==> src/rtl/tof_fb_clear_arbiter_pkg.sv <==
// rtl/tof_fb_clear_arbiter_pkg.sv - shared framebuffer geometry and arbiter state encoding
package tof_fb_clear_arbiter_pkg;

    localparam int FB_COORD_W  = 8;
    localparam int FB_ADDR_W   = 16;
    localparam int FB_DEPTH    = 65536;

    // One extra bit so the sweep counter can reach FB_DEPTH itself as its terminal value
    localparam int SWEEP_CNT_W = FB_ADDR_W + 1;

    typedef enum logic {
        ST_IDLE  = 1'b0,
        ST_CLEAR = 1'b1
    } arb_state_t;

endpackage

==> src/rtl/tof_sat_counter.sv <==
// rtl/tof_sat_counter.sv - saturating up-counter with synchronous clear
module tof_sat_counter #(
    parameter int WIDTH = 16
) (
    input  logic             clk_sys,
    input  logic             rst_sys,
    input  logic             inc,
    input  logic             clr,
    output logic [WIDTH-1:0] cnt
);

    // Count up on inc, stick at all-ones, clear has priority over inc
    always_ff @(posedge clk_sys) begin
        if (rst_sys) begin
            cnt <= '0;
        end else if (clr) begin
            cnt <= '0;
        end else if (inc && (cnt != {WIDTH{1'b1}})) begin
            cnt <= cnt + WIDTH'(1);
        end
    end

endmodule

==> src/rtl/tof_fb_clear_arbiter.sv <==
// rtl/tof_fb_clear_arbiter.sv - arbitrates framebuffer writes between point writer and clear sweep
module tof_fb_clear_arbiter
    import tof_fb_clear_arbiter_pkg::*;
#(
    parameter bit CLEAR_ON_RESET = 1'b1
) (
    input  logic                  clk_sys,
    input  logic                  rst_sys,
    input  logic                  clear_req,
    input  logic                  pt_wr_en,
    input  logic [FB_COORD_W-1:0] pt_wr_x,
    input  logic [FB_COORD_W-1:0] pt_wr_y,
    input  logic                  pt_wr_data,
    output logic                  clear_busy,
    output logic                  fb_we,
    output logic [FB_ADDR_W-1:0]  fb_addr,
    output logic                  fb_din,
    output logic                  frame_done,
    output logic [15:0]           drop_cnt,
    output logic [15:0]           pts_written
);

    localparam arb_state_t RESET_STATE = CLEAR_ON_RESET ? ST_CLEAR : ST_IDLE;

    arb_state_t             state_q;
    arb_state_t             state_d;
    logic [SWEEP_CNT_W-1:0] sweep_q;
    logic [SWEEP_CNT_W-1:0] sweep_d;
    logic                   fb_we_d;
    logic [FB_ADDR_W-1:0]   fb_addr_d;
    logic                   fb_din_d;
    logic                   frame_done_d;
    logic                   drop_inc;
    logic                   pt_inc;
    logic                   pt_clr;

    // State is a single flop, so busy is a registered output
    assign clear_busy = (state_q == ST_CLEAR);

    // Next-state and next-output decode; sweep_q holds the next address to clear
    always_comb begin
        state_d      = state_q;
        sweep_d      = sweep_q;
        fb_we_d      = 1'b0;
        fb_addr_d    = fb_addr;
        fb_din_d     = fb_din;
        frame_done_d = 1'b0;
        drop_inc     = 1'b0;
        pt_inc       = 1'b0;
        pt_clr       = 1'b0;
        case (state_q)
            ST_IDLE: begin
                if (clear_req) begin
                    state_d   = ST_CLEAR;
                    fb_we_d   = 1'b1;
                    fb_addr_d = '0;
                    fb_din_d  = 1'b0;
                    sweep_d   = SWEEP_CNT_W'(1);
                    pt_clr    = 1'b1;
                    drop_inc  = pt_wr_en;
                end else if (pt_wr_en) begin
                    fb_we_d   = 1'b1;
                    fb_addr_d = {pt_wr_y, pt_wr_x};
                    fb_din_d  = pt_wr_data;
                    pt_inc    = 1'b1;
                end
            end
            ST_CLEAR: begin
                drop_inc = pt_wr_en;
                if (sweep_q == SWEEP_CNT_W'(FB_DEPTH)) begin
                    state_d      = ST_IDLE;
                    sweep_d      = '0;
                    frame_done_d = 1'b1;
                end else begin
                    fb_we_d   = 1'b1;
                    fb_addr_d = sweep_q[FB_ADDR_W-1:0];
                    fb_din_d  = 1'b0;
                    sweep_d   = sweep_q + SWEEP_CNT_W'(1);
                end
            end
            default: begin
                state_d = ST_IDLE;
            end
        endcase
    end

    // State, sweep counter and framebuffer port registers
    always_ff @(posedge clk_sys) begin
        if (rst_sys) begin
            state_q    <= RESET_STATE;
            sweep_q    <= '0;
            fb_we      <= 1'b0;
            fb_addr    <= '0;
            fb_din     <= 1'b0;
            frame_done <= 1'b0;
        end else begin
            state_q    <= state_d;
            sweep_q    <= sweep_d;
            fb_we      <= fb_we_d;
            fb_addr    <= fb_addr_d;
            fb_din     <= fb_din_d;
            frame_done <= frame_done_d;
        end
    end

    tof_sat_counter #(
        .WIDTH (16)
    ) u_drop_cnt (
        .clk_sys (clk_sys),
        .rst_sys (rst_sys),
        .inc     (drop_inc),
        .clr     (1'b0),
        .cnt     (drop_cnt)
    );

    tof_sat_counter #(
        .WIDTH (16)
    ) u_pts_written (
        .clk_sys (clk_sys),
        .rst_sys (rst_sys),
        .inc     (pt_inc),
        .clr     (pt_clr),
        .cnt     (pts_written)
    );

endmodule

==> config.mk <==
export PLATFORM = ihp-sg13g2
export DESIGN_NAME = tof_fb_clear_arbiter
export DESIGN_NICKNAME = d
export VERILOG_FILES = /design/src/rtl/tof_fb_clear_arbiter_pkg.sv /design/src/rtl/tof_sat_counter.sv /design/src/rtl/tof_fb_clear_arbiter.sv
export SDC_FILE = /design/constraint.sdc
export NUM_CORES = 1
export LEC_CHECK = 0
export BUFFER_PORTS_ARGS = -buffer_cell sg13g2_buf_2
export CORE_ASPECT_RATIO = 0.5
export CORE_MARGIN = 18
export CORE_UTILIZATION = 56
export CTS_CLUSTER_DIAMETER = 120
export DETAILED_ROUTE_END_ITERATION = 6
export GPL_ROUTABILITY_DRIVEN = 0
export PLACE_DENSITY_LB_ADDON = 0.25
export SLEW_MARGIN = 20
export SYNTH_ARGS = -nofsm -noshare
export SYNTH_HDL_FRONTEND = slang
export SYNTH_SLANG_ARGS = --single-unit
==> constraint.sdc <==
create_clock -name clk_sys -period 1.65 [get_ports clk_sys]
set_input_delay 0.2475 -clock clk_sys [delete_from_list [all_inputs] [get_ports clk_sys]]
set_output_delay 0.2475 -clock clk_sys [all_outputs]
set_load 0.02 [all_outputs]
==> summary.md, run 1 <==
| Metric | Value |
|---|---|
| Outcome | complete, but fails checks |
| Failing checks | fanout limit |
| Min-Delay Path Class | input port to flop |
| Peak supply drop | 0.01791 V |
| Largest net degree at the start of global routing | 17 |
| # hold bufs at CTS | 0 |
| Die footprint | 0.02145 mm^2 |
| Top cells by area, synth | dfrbpq_1 51%, a21oi_1 5.7%, mux2_1 5.5% |
| CP Launch Type | flop |
| CP Cell Sequence | nand3_1, nor4_2, nand4_1, mux2_1, nor2_2 |
| Post-DP HPWL | 9658 um |
| Nets | 584 |
| Starting Density | 57.12% |
| Crit-path slowest cell | nor4_2 |
| Share of cells above drive strength 1 | between 15 and 20% |
| Clock Sink Count | 69 |
| Final Setup Violations | 0 |
| Die Span Y | roughly 110 um |
| Area Growth Syn to Fin | 29.43% |
| Initial DRC Count | 190 |
| # port buffers | a little over 70 |
| Synth Register Bits | 69 |
| Actual slew at the worst max-slew pin | 0.4043 ns |
| Resized Gates After CTS | 0 |
| Count of different cell masters after synthesis | 35 |
| Routed Antenna Nets | 0 |
| TritonCTS buffer count | 17 |
| WL final | 12560 um |
| Post-synthesis sequential area ratio | between 50% and 60% |
| Endpoint class of the critical path | flop |
| Syn Inst Count | 399 |
| Max-cap viol count | 0 |
| Post-CTS Setup Inserts | 0 |
| Core Util, Final | about three quarters |
| Routed len/inst | 21.96 um |
| Die X | approximately 190 um |
| Post-synth top flop | dfrbpq_1 |
| Post-Layout Cell Count | ~570 |
| Minimum clock period | 1.440 ns |
| Final Cycle Share | 87.25% |
| Slowest stage delay, CP | around 0.40 ns |
| # IOs | 73 |
| Worst path buffer plus inverter count | 0 |
| ANT cells | 0 |
| Delay-heaviest family, CP | simple AND/OR/NAND/NOR gates |
| Setup_tns | 0 ns |
| Post-synth top cells | 69 x dfrbpq_1, 42 x a21oi_1, 39 x nand2_1, 37 x nor2_1, 30 x o21ai_1 |
| Placed insts | 544 |
| Global route total overflow | 0 |
| Yosys top cell by area | dfrbpq_1 |
| Vias/cell | 5.476 |
| Clock Pin Slew Worst Setup and Hold Paths | ~0.03 ns |
| H-Tree Depth | 4 |
| Initial antenna violation count | 0 |
| DP Area | 0.007777 mm^2 |
| Avg Cell Area, Syn | approximately 17 um^2 |
| Final Hold Fails | 0 |
| Pwr Density | 520.0 mW/mm^2 |
| YS warnings | 1 |
| Required time worst endpoint | around 1.8 ns |
| Total number of vias | 3132 |
| Yosys top cell area share | between 50 and 60% |
| Crit path DAT | 1.62 ns |
| RSZ-0062 raised after global routing | false |
| Clock Skews | 0.008269 ns |
| Mapped cell area | between 0.006 and 0.007 mm^2 |
| CTS root buf | buf_8 |
| Pre-antenna DRT Iters | 4 |
| LEAKAGE | 240.7 nW |
| Crit Path Class | flop to flop |
| Vias in the first global route | about 3.2k |
| Row count | 20 |
| Post-route cell area | around 0.0086 mm^2 |
| CP Max Fanout | 8 |
| Total track usage | 8.243% |
| Final slew viol count | 0 |
| Core area | 0.01161 mm^2 |
| # DRC | 0 |
| Max clock buf depth | 2 |
| First-pass GRT wire length | 20230 um |
| Fmax | ~690 MHz |
| CTS tree | built |
| Later-pin clock latency in the skew report | 0.30 ns |
| Tapcell Cnt | 0 |
| Worst slew margin | 83.88% |
| Max-fanout violation count | 1 |
| Most numerous cell in the Yosys netlist | dfrbpq_1 |
## path summary, 6_finish.rpt
path	cells past startpoint	slack, ns	end	from
setup / recovery	5	0.21	sweep_q[15]	sweep_q[1]
hold / removal	3	0.13	fb_din	pt_wr_data
setup reg to reg	5	0.21	sweep_q[15]	sweep_q[1]
hold reg to reg	2	0.31	fb_din	fb_din
## cell families (layout without fill, tap and decap cells)
logic type	count (synthesis)	after routing	share of synthesized area, %
AND/OR/NAND/NOR	190	190	26.12
AO/OA/AOI/OAI	78	78	10.97
flip-flops	69	69	50.96
buffers and inverters	28	133	3.529
multiplexers	20	20	5.471
XOR/XNOR	13	13	2.845
other	1	69	0.1094
## stage by stage
stage                     hold slack (ns)  power [mW]  setup slack, ns
after CTS                          0.1220       4.491           0.2525
after floorplan                    0.2980       2.381           0.4087
final                              0.1262       4.464           0.2105
after global placement             0.2932       2.416           0.3062
after global routing               0.1220       4.591           0.1367
after detailed placement           0.3008       2.418           0.2739
## layer usage
layer   track usage, %  wire, um  vias to the layer above
Metal1               -         -                     1731
Metal2           22.13      7078                     1333
Metal3           12.24      5191                       66
Metal4               0       279                        2
Metal5               0        14                        -
## layout make-up
class                      instances  area (um^2)
multi-input combinational        301         3012
clock inverter                    11        59.88
sequential                        69         3380
tie                               69        500.8
fill                             541         3026
clock buffer                      17        749.3
inverter                          14        76.20
timing repair buffer              91        807.4
## flip-flops by register name (all words and copies together), names as in the netlist
signal             flops
u_pts_written.cnt     16
u_drop_cnt.cnt        16
sweep_q               17
fb_din                 1
frame_done             1
fb_addr               16
clear_busy             1
fb_we                  1
## cells in the final DEF (no fill, tap or decap), types with 18 or more instances in the layout
cell type | netlist | routed
buf_2 | 1 | 72
dfrbpq_1 | 69 | 69
tiehi | 1 | 69
a21oi_1 | 42 | 42
nand2_1 | 39 | 39
nor2_1 | 37 | 37
o21ai_1 | 30 | 30
inv_1 | 14 | 25
nand3_1 | 21 | 21
mux2_1 | 20 | 20
buf_1 | 8 | 18
## where the power goes
part           total, mW  switching, mW  internal (mW)
clock network       2.06          0.595           1.47
registers           2.28        0.00876           2.28
logic              0.116         0.0703         0.0459
## tightest hold or removal path: cells and delay by family
| family | cells | cell delay (ns) |
|---|---|---|
| compound gates | 1 | 0.05 |
| buf+inv | 1 | 0.06 |
| simple gates | 1 | 0.03 |
(Power assumes the default switching activity.)
==> inputs of run 2 (changes only) <==
Settings changed: ABC_AREA from default to 1.
==> run 2 against run 1 <==
Utilization grew 0.35 points. First-iteration DRC count grew 13%. Highest routed layer is now Metal4. Sequential cell count is the same. Die area grew 0.48%. Count of clock-buffer cells in the layout is the same. Wire length shrank 0.66%. Cell area grew 0.78%. Worst setup slack gained 0.043 ns. The run still ends with fanout limit unresolved. Maximum frequency grew 3.1%. Hold slack gained 0.014 ns. Area after synthesis grew 0.66%.
==> summary.md, run 2 <==
| Metric | Value |
|---|---|
| Worst r2r path cells | 10 (was 5) |
| ANT cells | 0 (unchanged) |
| Min-Delay Path Class | input port to flop (unchanged) |
| Post-DP HPWL | 9801 um (was 9658 um) |
| Total number of vias | 3303 (was 3132) |
| Resized Gates After CTS | 0 (unchanged) |
| Pint | 3.780 mW (was 3.791 mW) |
| Outcome | complete, but fails checks (unchanged) |
| Post-synth top flop | dfrbpq_1 (unchanged) |
| Commonest non-fill, non-tap cell in the layout | nor2_1 (was buf_2) |
| Most numerous cell in the Yosys netlist | nor2_1 (was dfrbpq_1) |
| Die X | 190.4 um (was 189.9 um) |
| Final WS setup | 0.2536 ns (was 0.2105 ns) |
| CP Launch Type | flop (unchanged) |
| Nets | 659 (was 584) |
| # port buffers | 72 (unchanged) |
| TritonCTS buffer count | 17 (unchanged) |
| Launch point of the worst reg-to-reg path | u_pts_written.cnt[2] (was sweep_q[1]) |
| Placed insts | 619 (was 544) |
| Later-pin clock latency in the skew report | 0.30 ns (about the same) |
| Post-synthesis sequential area ratio | 50.63% (was 50.96%) |
| Minimum clock period | 1.396 ns (was 1.440 ns) |
| Peak supply drop | 0.009903 V (was 0.01791 V) |
| Fill count | 591 (was 541) |
| Clock Pin Slew Worst Setup and Hold Paths | 0.03 ns (about the same) |
| Actual slew at the worst max-slew pin | 0.2482 ns (was 0.4043 ns) |
| Critical Path Source | u_pts_written.cnt[2] (was sweep_q[1]) |
| Mapped cell area | 0.006677 mm^2 (was 0.006633 mm^2) |
| Post-Place Setup Slack | 0.2763 ns (was 0.2739 ns) |
| Worst slew margin | 90.10% (was 83.88%) |
| Count of different cell masters after synthesis | 28 (was 35) |
| Clk network pwr share | 46.6% (was 46.2%) |
| # hold bufs at CTS | 0 (unchanged) |
| Initial antenna violation count | 0 (unchanged) |
| CTS root buf | buf_8 (unchanged) |
| YS warnings | 1 (unchanged) |
| Final Cycle Share | 84.63% (was 87.25%) |
| Sw Ratio | 15.33% (was 15.09%) |
| Critical Path End | u_pts_written.cnt[1] (was sweep_q[15]) |
| R2R setup slack | 0.25 ns (was 0.21 ns) |
| Syn Inst Count | 469 (was 399) |
| Sequential share of power | 51.1% (was 51.2%) |
| CTS tree | built (unchanged) |
| WL final | 12480 um (was 12560 um) |
| Yosys top cell by area | dfrbpq_1 (unchanged) |
| Register with the most flip-flops | sweep_q (unchanged) |
| CP Max Fanout | 8 (unchanged) |
| Yosys top cell area share | 50.63% (was 50.96%) |
| First-pass GRT wire length | 20260 um (was 20230 um) |
| Core area | 0.01165 mm^2 (was 0.01161 mm^2) |
| Pwr Density | 516.0 mW/mm^2 (was 520.0 mW/mm^2) |
| Endpoint class of the critical path | flop (unchanged) |
| Clock Skews | 0.008395 ns (was 0.008269 ns) |
| Final Hold Fails | 0 (unchanged) |
| Crit Path Class | flop to flop (unchanged) |
| Die footprint | 0.02156 mm^2 (was 0.02145 mm^2) |
| Vias/cell | 5.105 (was 5.476) |
| Required time worst endpoint | 1.83 ns (about the same) |
| Logic pwr share | 2.3% (was 2.6%) |
| Global route total overflow | 0 (unchanged) |
| Synth Register Bits | 69 (unchanged) |
| RSZ-0062 raised after global routing | false (unchanged) |
| Row count | 20 (unchanged) |
| Vias in the first global route | 3483 (was 3232) |
| Crit path DAT | 1.57 ns (was 1.62 ns) |
| Max clock buf depth | 2 (unchanged) |
| Post-CTS Setup Inserts | 0 (unchanged) |
| Area Growth Syn to Fin | 29.59% (was 29.43%) |
| Post-Layout Cell Count | 647 (was 572) |
| # IOs | 73 (unchanged) |
| Max-fanout violation count | 1 (unchanged) |
| Commonest non-fill, non-tap cells in the layout | 90 x nor2_1, 84 x nand2_1, 73 x buf_2, 69 x dfrbpq_1, 69 x tiehi (was 72 x buf_2, 69 x dfrbpq_1, 69 x tiehi, 42 x a21oi_1, 39 x nand2_1) |
| Initial DRC Count | 215 (was 190) |
| Routed len/inst | 19.29 um (was 21.96 um) |
| Routed Antenna Nets | 0 (unchanged) |
| Sw power | 0.6846 mW (was 0.6736 mW) |
| H-Tree Depth | 4 (unchanged) |
| Total track usage | 8.284% (was 8.243%) |
| R2r endpoint | u_pts_written.cnt[1] (was sweep_q[15]) |
| Final slew viol count | 0 (unchanged) |
| Failing checks | fanout limit (unchanged) |
| Tapcell Cnt | 0 (unchanged) |
| Max-cap viol count | 0 (unchanged) |
| Setup_tns | 0 ns (unchanged) |
| Post-synth top cells | 90 x nor2_1, 84 x nand2_1, 69 x dfrbpq_1, 48 x inv_1, 41 x nor3_1 (was 69 x dfrbpq_1, 42 x a21oi_1, 39 x nand2_1, 37 x nor2_1, 30 x o21ai_1) |
| Starting Density | 57.32% (was 57.12%) |
| Clock Sink Count | 69 (unchanged) |
| Largest register FFs | 17 (unchanged) |
| # DRC | 0 (unchanged) |
| Pre-antenna DRT Iters | 4 (unchanged) |
| Die Span Y | 113.2 um (was 113.0 um) |
| Top cells by area, synth | dfrbpq_1 51%, nor2_1 9.8%, nand2_1 9.1% (was dfrbpq_1 51%, a21oi_1 5.7%, mux2_1 5.5%) |
| LEAKAGE | 228.8 nW (was 240.7 nW) |
| Largest net degree at the start of global routing | 17 (unchanged) |
| Final Setup Violations | 0 (unchanged) |
| Avg Cell Area, Syn | 14.24 um^2 (was 16.63 um^2) |
| Share of cells above drive strength 1 | 16.54% (was 16.78%) |
| Fmax | 716.1 MHz (was 694.7 MHz) |
==> run 2: cell types whose count changed after synthesis, sizes merged, moves of 8 or more <==
cell | previous run | this run
a21oi | 42 | 30
and2 | 11 | 2
inv | 14 | 50
mux2 | 20 | 0
nand2 | 39 | 90
nand3 | 21 | 13
nand4 | 14 | 6
nor2 | 38 | 92
nor3 | 19 | 45
==> run 2: cell families (layout without fill, tap and decap cells) <==
group	after synthesis	count (layout)	share of synthesized area [%]
XOR/XNOR	8	8	1.739
buffers and inverters	65	175	6.631
other	1	69	0.1087
flip-flops	69	69	50.63
AND/OR/NAND/NOR	268	268	32.61
AO/OA/AOI/OAI	58	58	8.287
==> run 2: critical path, cell delays in order, from the launching register on <==
cell and delay, ns:
dfrbpq_1 0.22, nand2_1 0.07, nor2_1 0.08, nand2_2 0.12, nor3_2 0.17, nand3_1 0.12, nand2_2 0.11, buf_1 0.20
nor2b_1 0.09, nor2_1 0.07, nor2_1 0.04
==> run 2: metal layers <==
metal | up-vias | wire [um] | part of all wire, % | GRT usage [%]
Metal1 | 1838 | - | - | -
Metal2 | 1399 | 6498 | 52 | 20.47
Metal3 | 66 | 5708 | 46 | 13.53
Metal4 | 0 | 273 | 2.2 | 0.08699
Metal5 | - | 0 | 0 | 0
==> run 2: how the worst min path moves through the flow <==
stage | start | to | slack [ns] | cells after the start
finish | pt_wr_data | fb_din | 0.14 | 3
global route | pt_wr_data | fb_din | 0.14 | 3
CTS | pt_wr_data | fb_din | 0.13 | 3
detailed placement | u_pts_written.cnt[9] | u_pts_written.cnt[9] | 0.29 | 2
global placement | u_pts_written.cnt[6] | u_pts_written.cnt[6] | 0.28 | 2
floorplan | sweep_q[12] | sweep_q[12] | 0.30 | 2
==> run 2: cell type report <==
class / instances / area [um^2] / share of cell area, %
Multi-Input combinational cell: 334 / 2847 / 32.90
Clock inverter: 11 / 59.88 / 0.6920
Inverter: 50 / 279.4 / 3.229
Timing Repair Buffer: 97 / 836.4 / 9.667
Tie cell: 69 / 500.8 / 5.787
Sequential cell: 69 / 3380 / 39.06
Clock buffer: 17 / 749.3 / 8.660
==> run 2: metrics by stage <==
step / hold WS [ns] / area [um^2] / total power, mW / utilization [%]
floorplan: 0.3002 / 7171 / 2.362 / -
global placement: 0.2822 / 7844 / 2.401 / 67.34
detailed placement: 0.2934 / 7844 / 2.403 / 67.34
CTS: 0.1279 / 8653 / 4.488 / 74.28
global route: 0.1379 / 8653 / 4.579 / 74.28
finish: 0.1400 / 8653 / 4.465 / 74.28
==> run 2: power by group through the flow <==
stage,sequential [mW],clock [mW],combinational (mW)
2_1_floorplan,2.31,0,0.0562
3_3_place_gp,2.30,0,0.0990
3_5_place_dp,2.30,0,0.0999
4_1_cts,2.28,2.10,0.101
5_1_grt,2.28,2.18,0.119
6_report,2.28,2.08,0.103
==> inputs of run 3 (changes only) <==
Clock period 1.65 ns to 1.44 ns, I/O delays scaled along.
==> run 3 against run 2 <==
Maximum frequency is 9.0% higher. Cell area is 0.48% higher. Largest power group unchanged. Critical endpoint is now u_pts_written.cnt[0]. Clock skew is 0.0016 ns lower. The run still ends with fanout limit unresolved. Critical path depth is 1 lower. Clock power is 13% higher.
==> summary.md, run 3 (synthesis gave the netlist of run 2 again) <==
| Metric | Value |
|---|---|
| CP Max Fanout | 7 (was 8) |
| Crit Path Class | flop to flop (unchanged) |
| Initial antenna violation count | 0 (unchanged) |
| Largest net degree at the start of global routing | 17 (unchanged) |
| Die Span Y | 113.2 um (unchanged) |
| Die footprint | 0.02156 mm^2 (unchanged) |
| Core area | 0.01165 mm^2 (unchanged) |
| CTS root buf | buf_8 (unchanged) |
| # IOs | 73 (unchanged) |
| TritonCTS buffer count | 17 (unchanged) |
| Startpoint of the worst hold path | rst_sys (was pt_wr_data) |
| Min-Delay Path Class | input port to flop (unchanged) |
| Max clock buf depth | 2 (unchanged) |
| Crit-path slowest cell | dfrbpq_1 (unchanged) |
| Core Util, Final | 74.64% (was 74.28%) |
| Launch point of the worst reg-to-reg path | u_pts_written.cnt[2] (unchanged) |
| Setup_tns | 0 ns (unchanged) |
| Clock Skews | 0.006763 ns (was 0.008395 ns) |
| Clock Sink Count | 69 (unchanged) |
| # DRC | 0 (unchanged) |
| Routed Antenna Nets | 0 (unchanged) |
| Fmax | 780.4 MHz (was 716.1 MHz) |
| Worst slew margin | 90.88% (was 90.10%) |
| Required time worst endpoint | 1.59 ns (was 1.83 ns) |
| R2r endpoint | u_pts_written.cnt[0] (was u_pts_written.cnt[1]) |
| R2R setup slack | 0.16 ns (was 0.25 ns) |
| Slowest stage delay, CP | 0.23 ns (was 0.22 ns) |
| Peak supply drop | 0.01022 V (was 0.009903 V) |
| Nets | 663 (was 659) |
| CTS tree | built (unchanged) |
| Hold Path Cell Cnt | 2 (was 3) |
| ANT cells | 0 (unchanged) |
| Placed insts | 619 (unchanged) |
| Global route total overflow | 0 (unchanged) |
| WL final | 13190 um (was 12480 um) |
| CP Launch Type | flop (unchanged) |
| Largest register FFs | 17 (unchanged) |
| Share of cells above drive strength 1 | 17.05% (was 16.54%) |
| Actual slew at the worst max-slew pin | 0.2287 ns (was 0.2482 ns) |
| Initial DRC Count | 206 (was 215) |
| Crit path DAT | 1.43 ns (was 1.57 ns) |
| CP Cell Sequence | nand2_1, nor2_1, nand2_2, nor3_2, nand3_1, nand2_2, buf_2, nor2b_1, nor3_1 (was nand2_1, nor2_1, nand2_2, nor3_2, nand3_1, nand2_2, buf_1, nor2b_1, nor2_1, nor2_1) |
| Pwr Density | 586.6 mW/mm^2 (was 516.0 mW/mm^2) |
| Clock Pin Slew Worst Setup and Hold Paths | 0.03 ns (about the same) |
| Outcome | complete, but fails checks (unchanged) |
| Worst path buffer plus inverter count | 1 (unchanged) |
| Starting Density | 57.32% (unchanged) |
| Endpoint class of the critical path | flop (unchanged) |
| Minimum clock period | 1.281 ns (was 1.396 ns) |
| Post-DP HPWL | 9975 um (was 9801 um) |
| Commonest non-fill, non-tap cell in the layout | nor2_1 (unchanged) |
| Final Cycle Share | 88.99% (was 84.63%) |
| Worst r2r path cells | 9 (was 10) |
| Tapcell Cnt | 0 (unchanged) |
| Row count | 20 (unchanged) |
| Delay-heaviest family, CP | simple AND/OR/NAND/NOR gates (unchanged) |
| H-Tree Depth | 4 (unchanged) |
| Final Setup Violations | 0 (unchanged) |
| Post-Layout Cell Count | 651 (was 647) |
| First-pass GRT wire length | 21020 um (was 20260 um) |
| Failing checks | fanout limit (unchanged) |
| Total number of vias | 3430 (was 3303) |
| Total track usage | 8.441% (was 8.284%) |
| Vias/cell | 5.269 (was 5.105) |
| Area Growth Syn to Fin | 30.22% (was 29.59%) |
| Max-cap viol count | 0 (unchanged) |
| # port buffers | 72 (unchanged) |
| CP most frequent cell | nand2_2 (was nor2_1) |
| Final Hold Fails | 0 (unchanged) |
| Max-fanout violation count | 1 (unchanged) |
| Pre-antenna DRT Iters | 4 (unchanged) |
| Final slew viol count | 0 (unchanged) |
| Vias in the first global route | 3431 (was 3483) |
| Die X | 190.4 um (unchanged) |
| LEAKAGE | 234.4 nW (was 228.8 nW) |
| Register with the most flip-flops | sweep_q (unchanged) |
| Commonest non-fill, non-tap cells in the layout | 90 x nor2_1, 84 x nand2_1, 75 x buf_2, 69 x dfrbpq_1, 69 x tiehi (was 90 x nor2_1, 84 x nand2_1, 73 x buf_2, 69 x dfrbpq_1, 69 x tiehi) |
| RSZ-0062 raised after global routing | false (unchanged) |
| Routed len/inst | 20.26 um (was 19.29 um) |
| Endpoint of the worst hold path | u_drop_cnt.cnt[4] (was fb_din) |
| Later-pin clock latency in the skew report | 0.29 ns (was 0.30 ns) |
[run 3: cell count changes in the layout (fill, tap and decap cells not counted)]
cell	change
buf_2	+2
buf_1	+1
buf_4	+1
inv_1	-1
inv_2	+1
[run 3: metrics by stage]
stage	area, um^2	hold WS [ns]	worst slack, ns	total power [mW]
floorplan	7171	0.3002	0.2711	2.707
global placement	7845	0.2817	0.1386	2.750
detailed placement	7845	0.2973	0.09519	2.753
CTS	8655	0.1128	0.07794	5.132
global route	8695	0.1277	0.004647	5.235
finish	8695	0.1311	0.1586	5.101
[run 3: cell type report]
| cell class | instances | area [um^2] |
|---|---|---|
| clock buffer | 17 | 749.3 |
| timing repair buffer | 101 | 876.4 |
| tie | 69 | 500.8 |
| multi-input combinational | 334 | 2847 |
| inverter | 50 | 281.2 |
| fill | 562 | 2954 |
| clock inverter | 11 | 59.88 |
| sequential | 69 | 3380 |
[run 3: report_power, final]
group	total (mW)	internal, mW	switching, mW
sequential	2.62	2.61	0.00792
combinational	0.120	0.0400	0.0795
clock	2.36	1.68	0.683
[run 3: worst max path at each step]
stage	to	slack (ns)	depth (start not counted)	start
detailed placement	u_pts_written.cnt[13]	0.1	10	u_pts_written.cnt[2]
floorplan	u_pts_written.cnt[0]	0.27	10	u_pts_written.cnt[0]
finish	u_pts_written.cnt[0]	0.16	9	u_pts_written.cnt[2]
CTS	u_pts_written.cnt[13]	0.08	10	u_pts_written.cnt[2]
global placement	u_drop_cnt.cnt[2]	0.14	11	u_drop_cnt.cnt[9]
global route	u_pts_written.cnt[0]	0.005	9	u_pts_written.cnt[2]
[run 3: timing repair]
| action | 4_1_cts | 5_1_grt |
|---|---|---|
| gates resized for setup | 0 | 4 |
| setup buffers | 0 | 4 |
| hold buffers | 0 | 0 |
| endpoints found under the setup margin | 0 | 14 |
[run 3: metal layers]
layer / vias to the layer above / share of wire [%] / wire, um / global-route usage [%]
Metal2: 1503 / 54 / 7081 / 22.42
Metal1: 1840 / - / - / -
Metal4: 2 / 3.5 / 460 / 0
Metal5: - / 0.12 / 16 / 0
Metal3: 85 / 43 / 5634 / 12.70
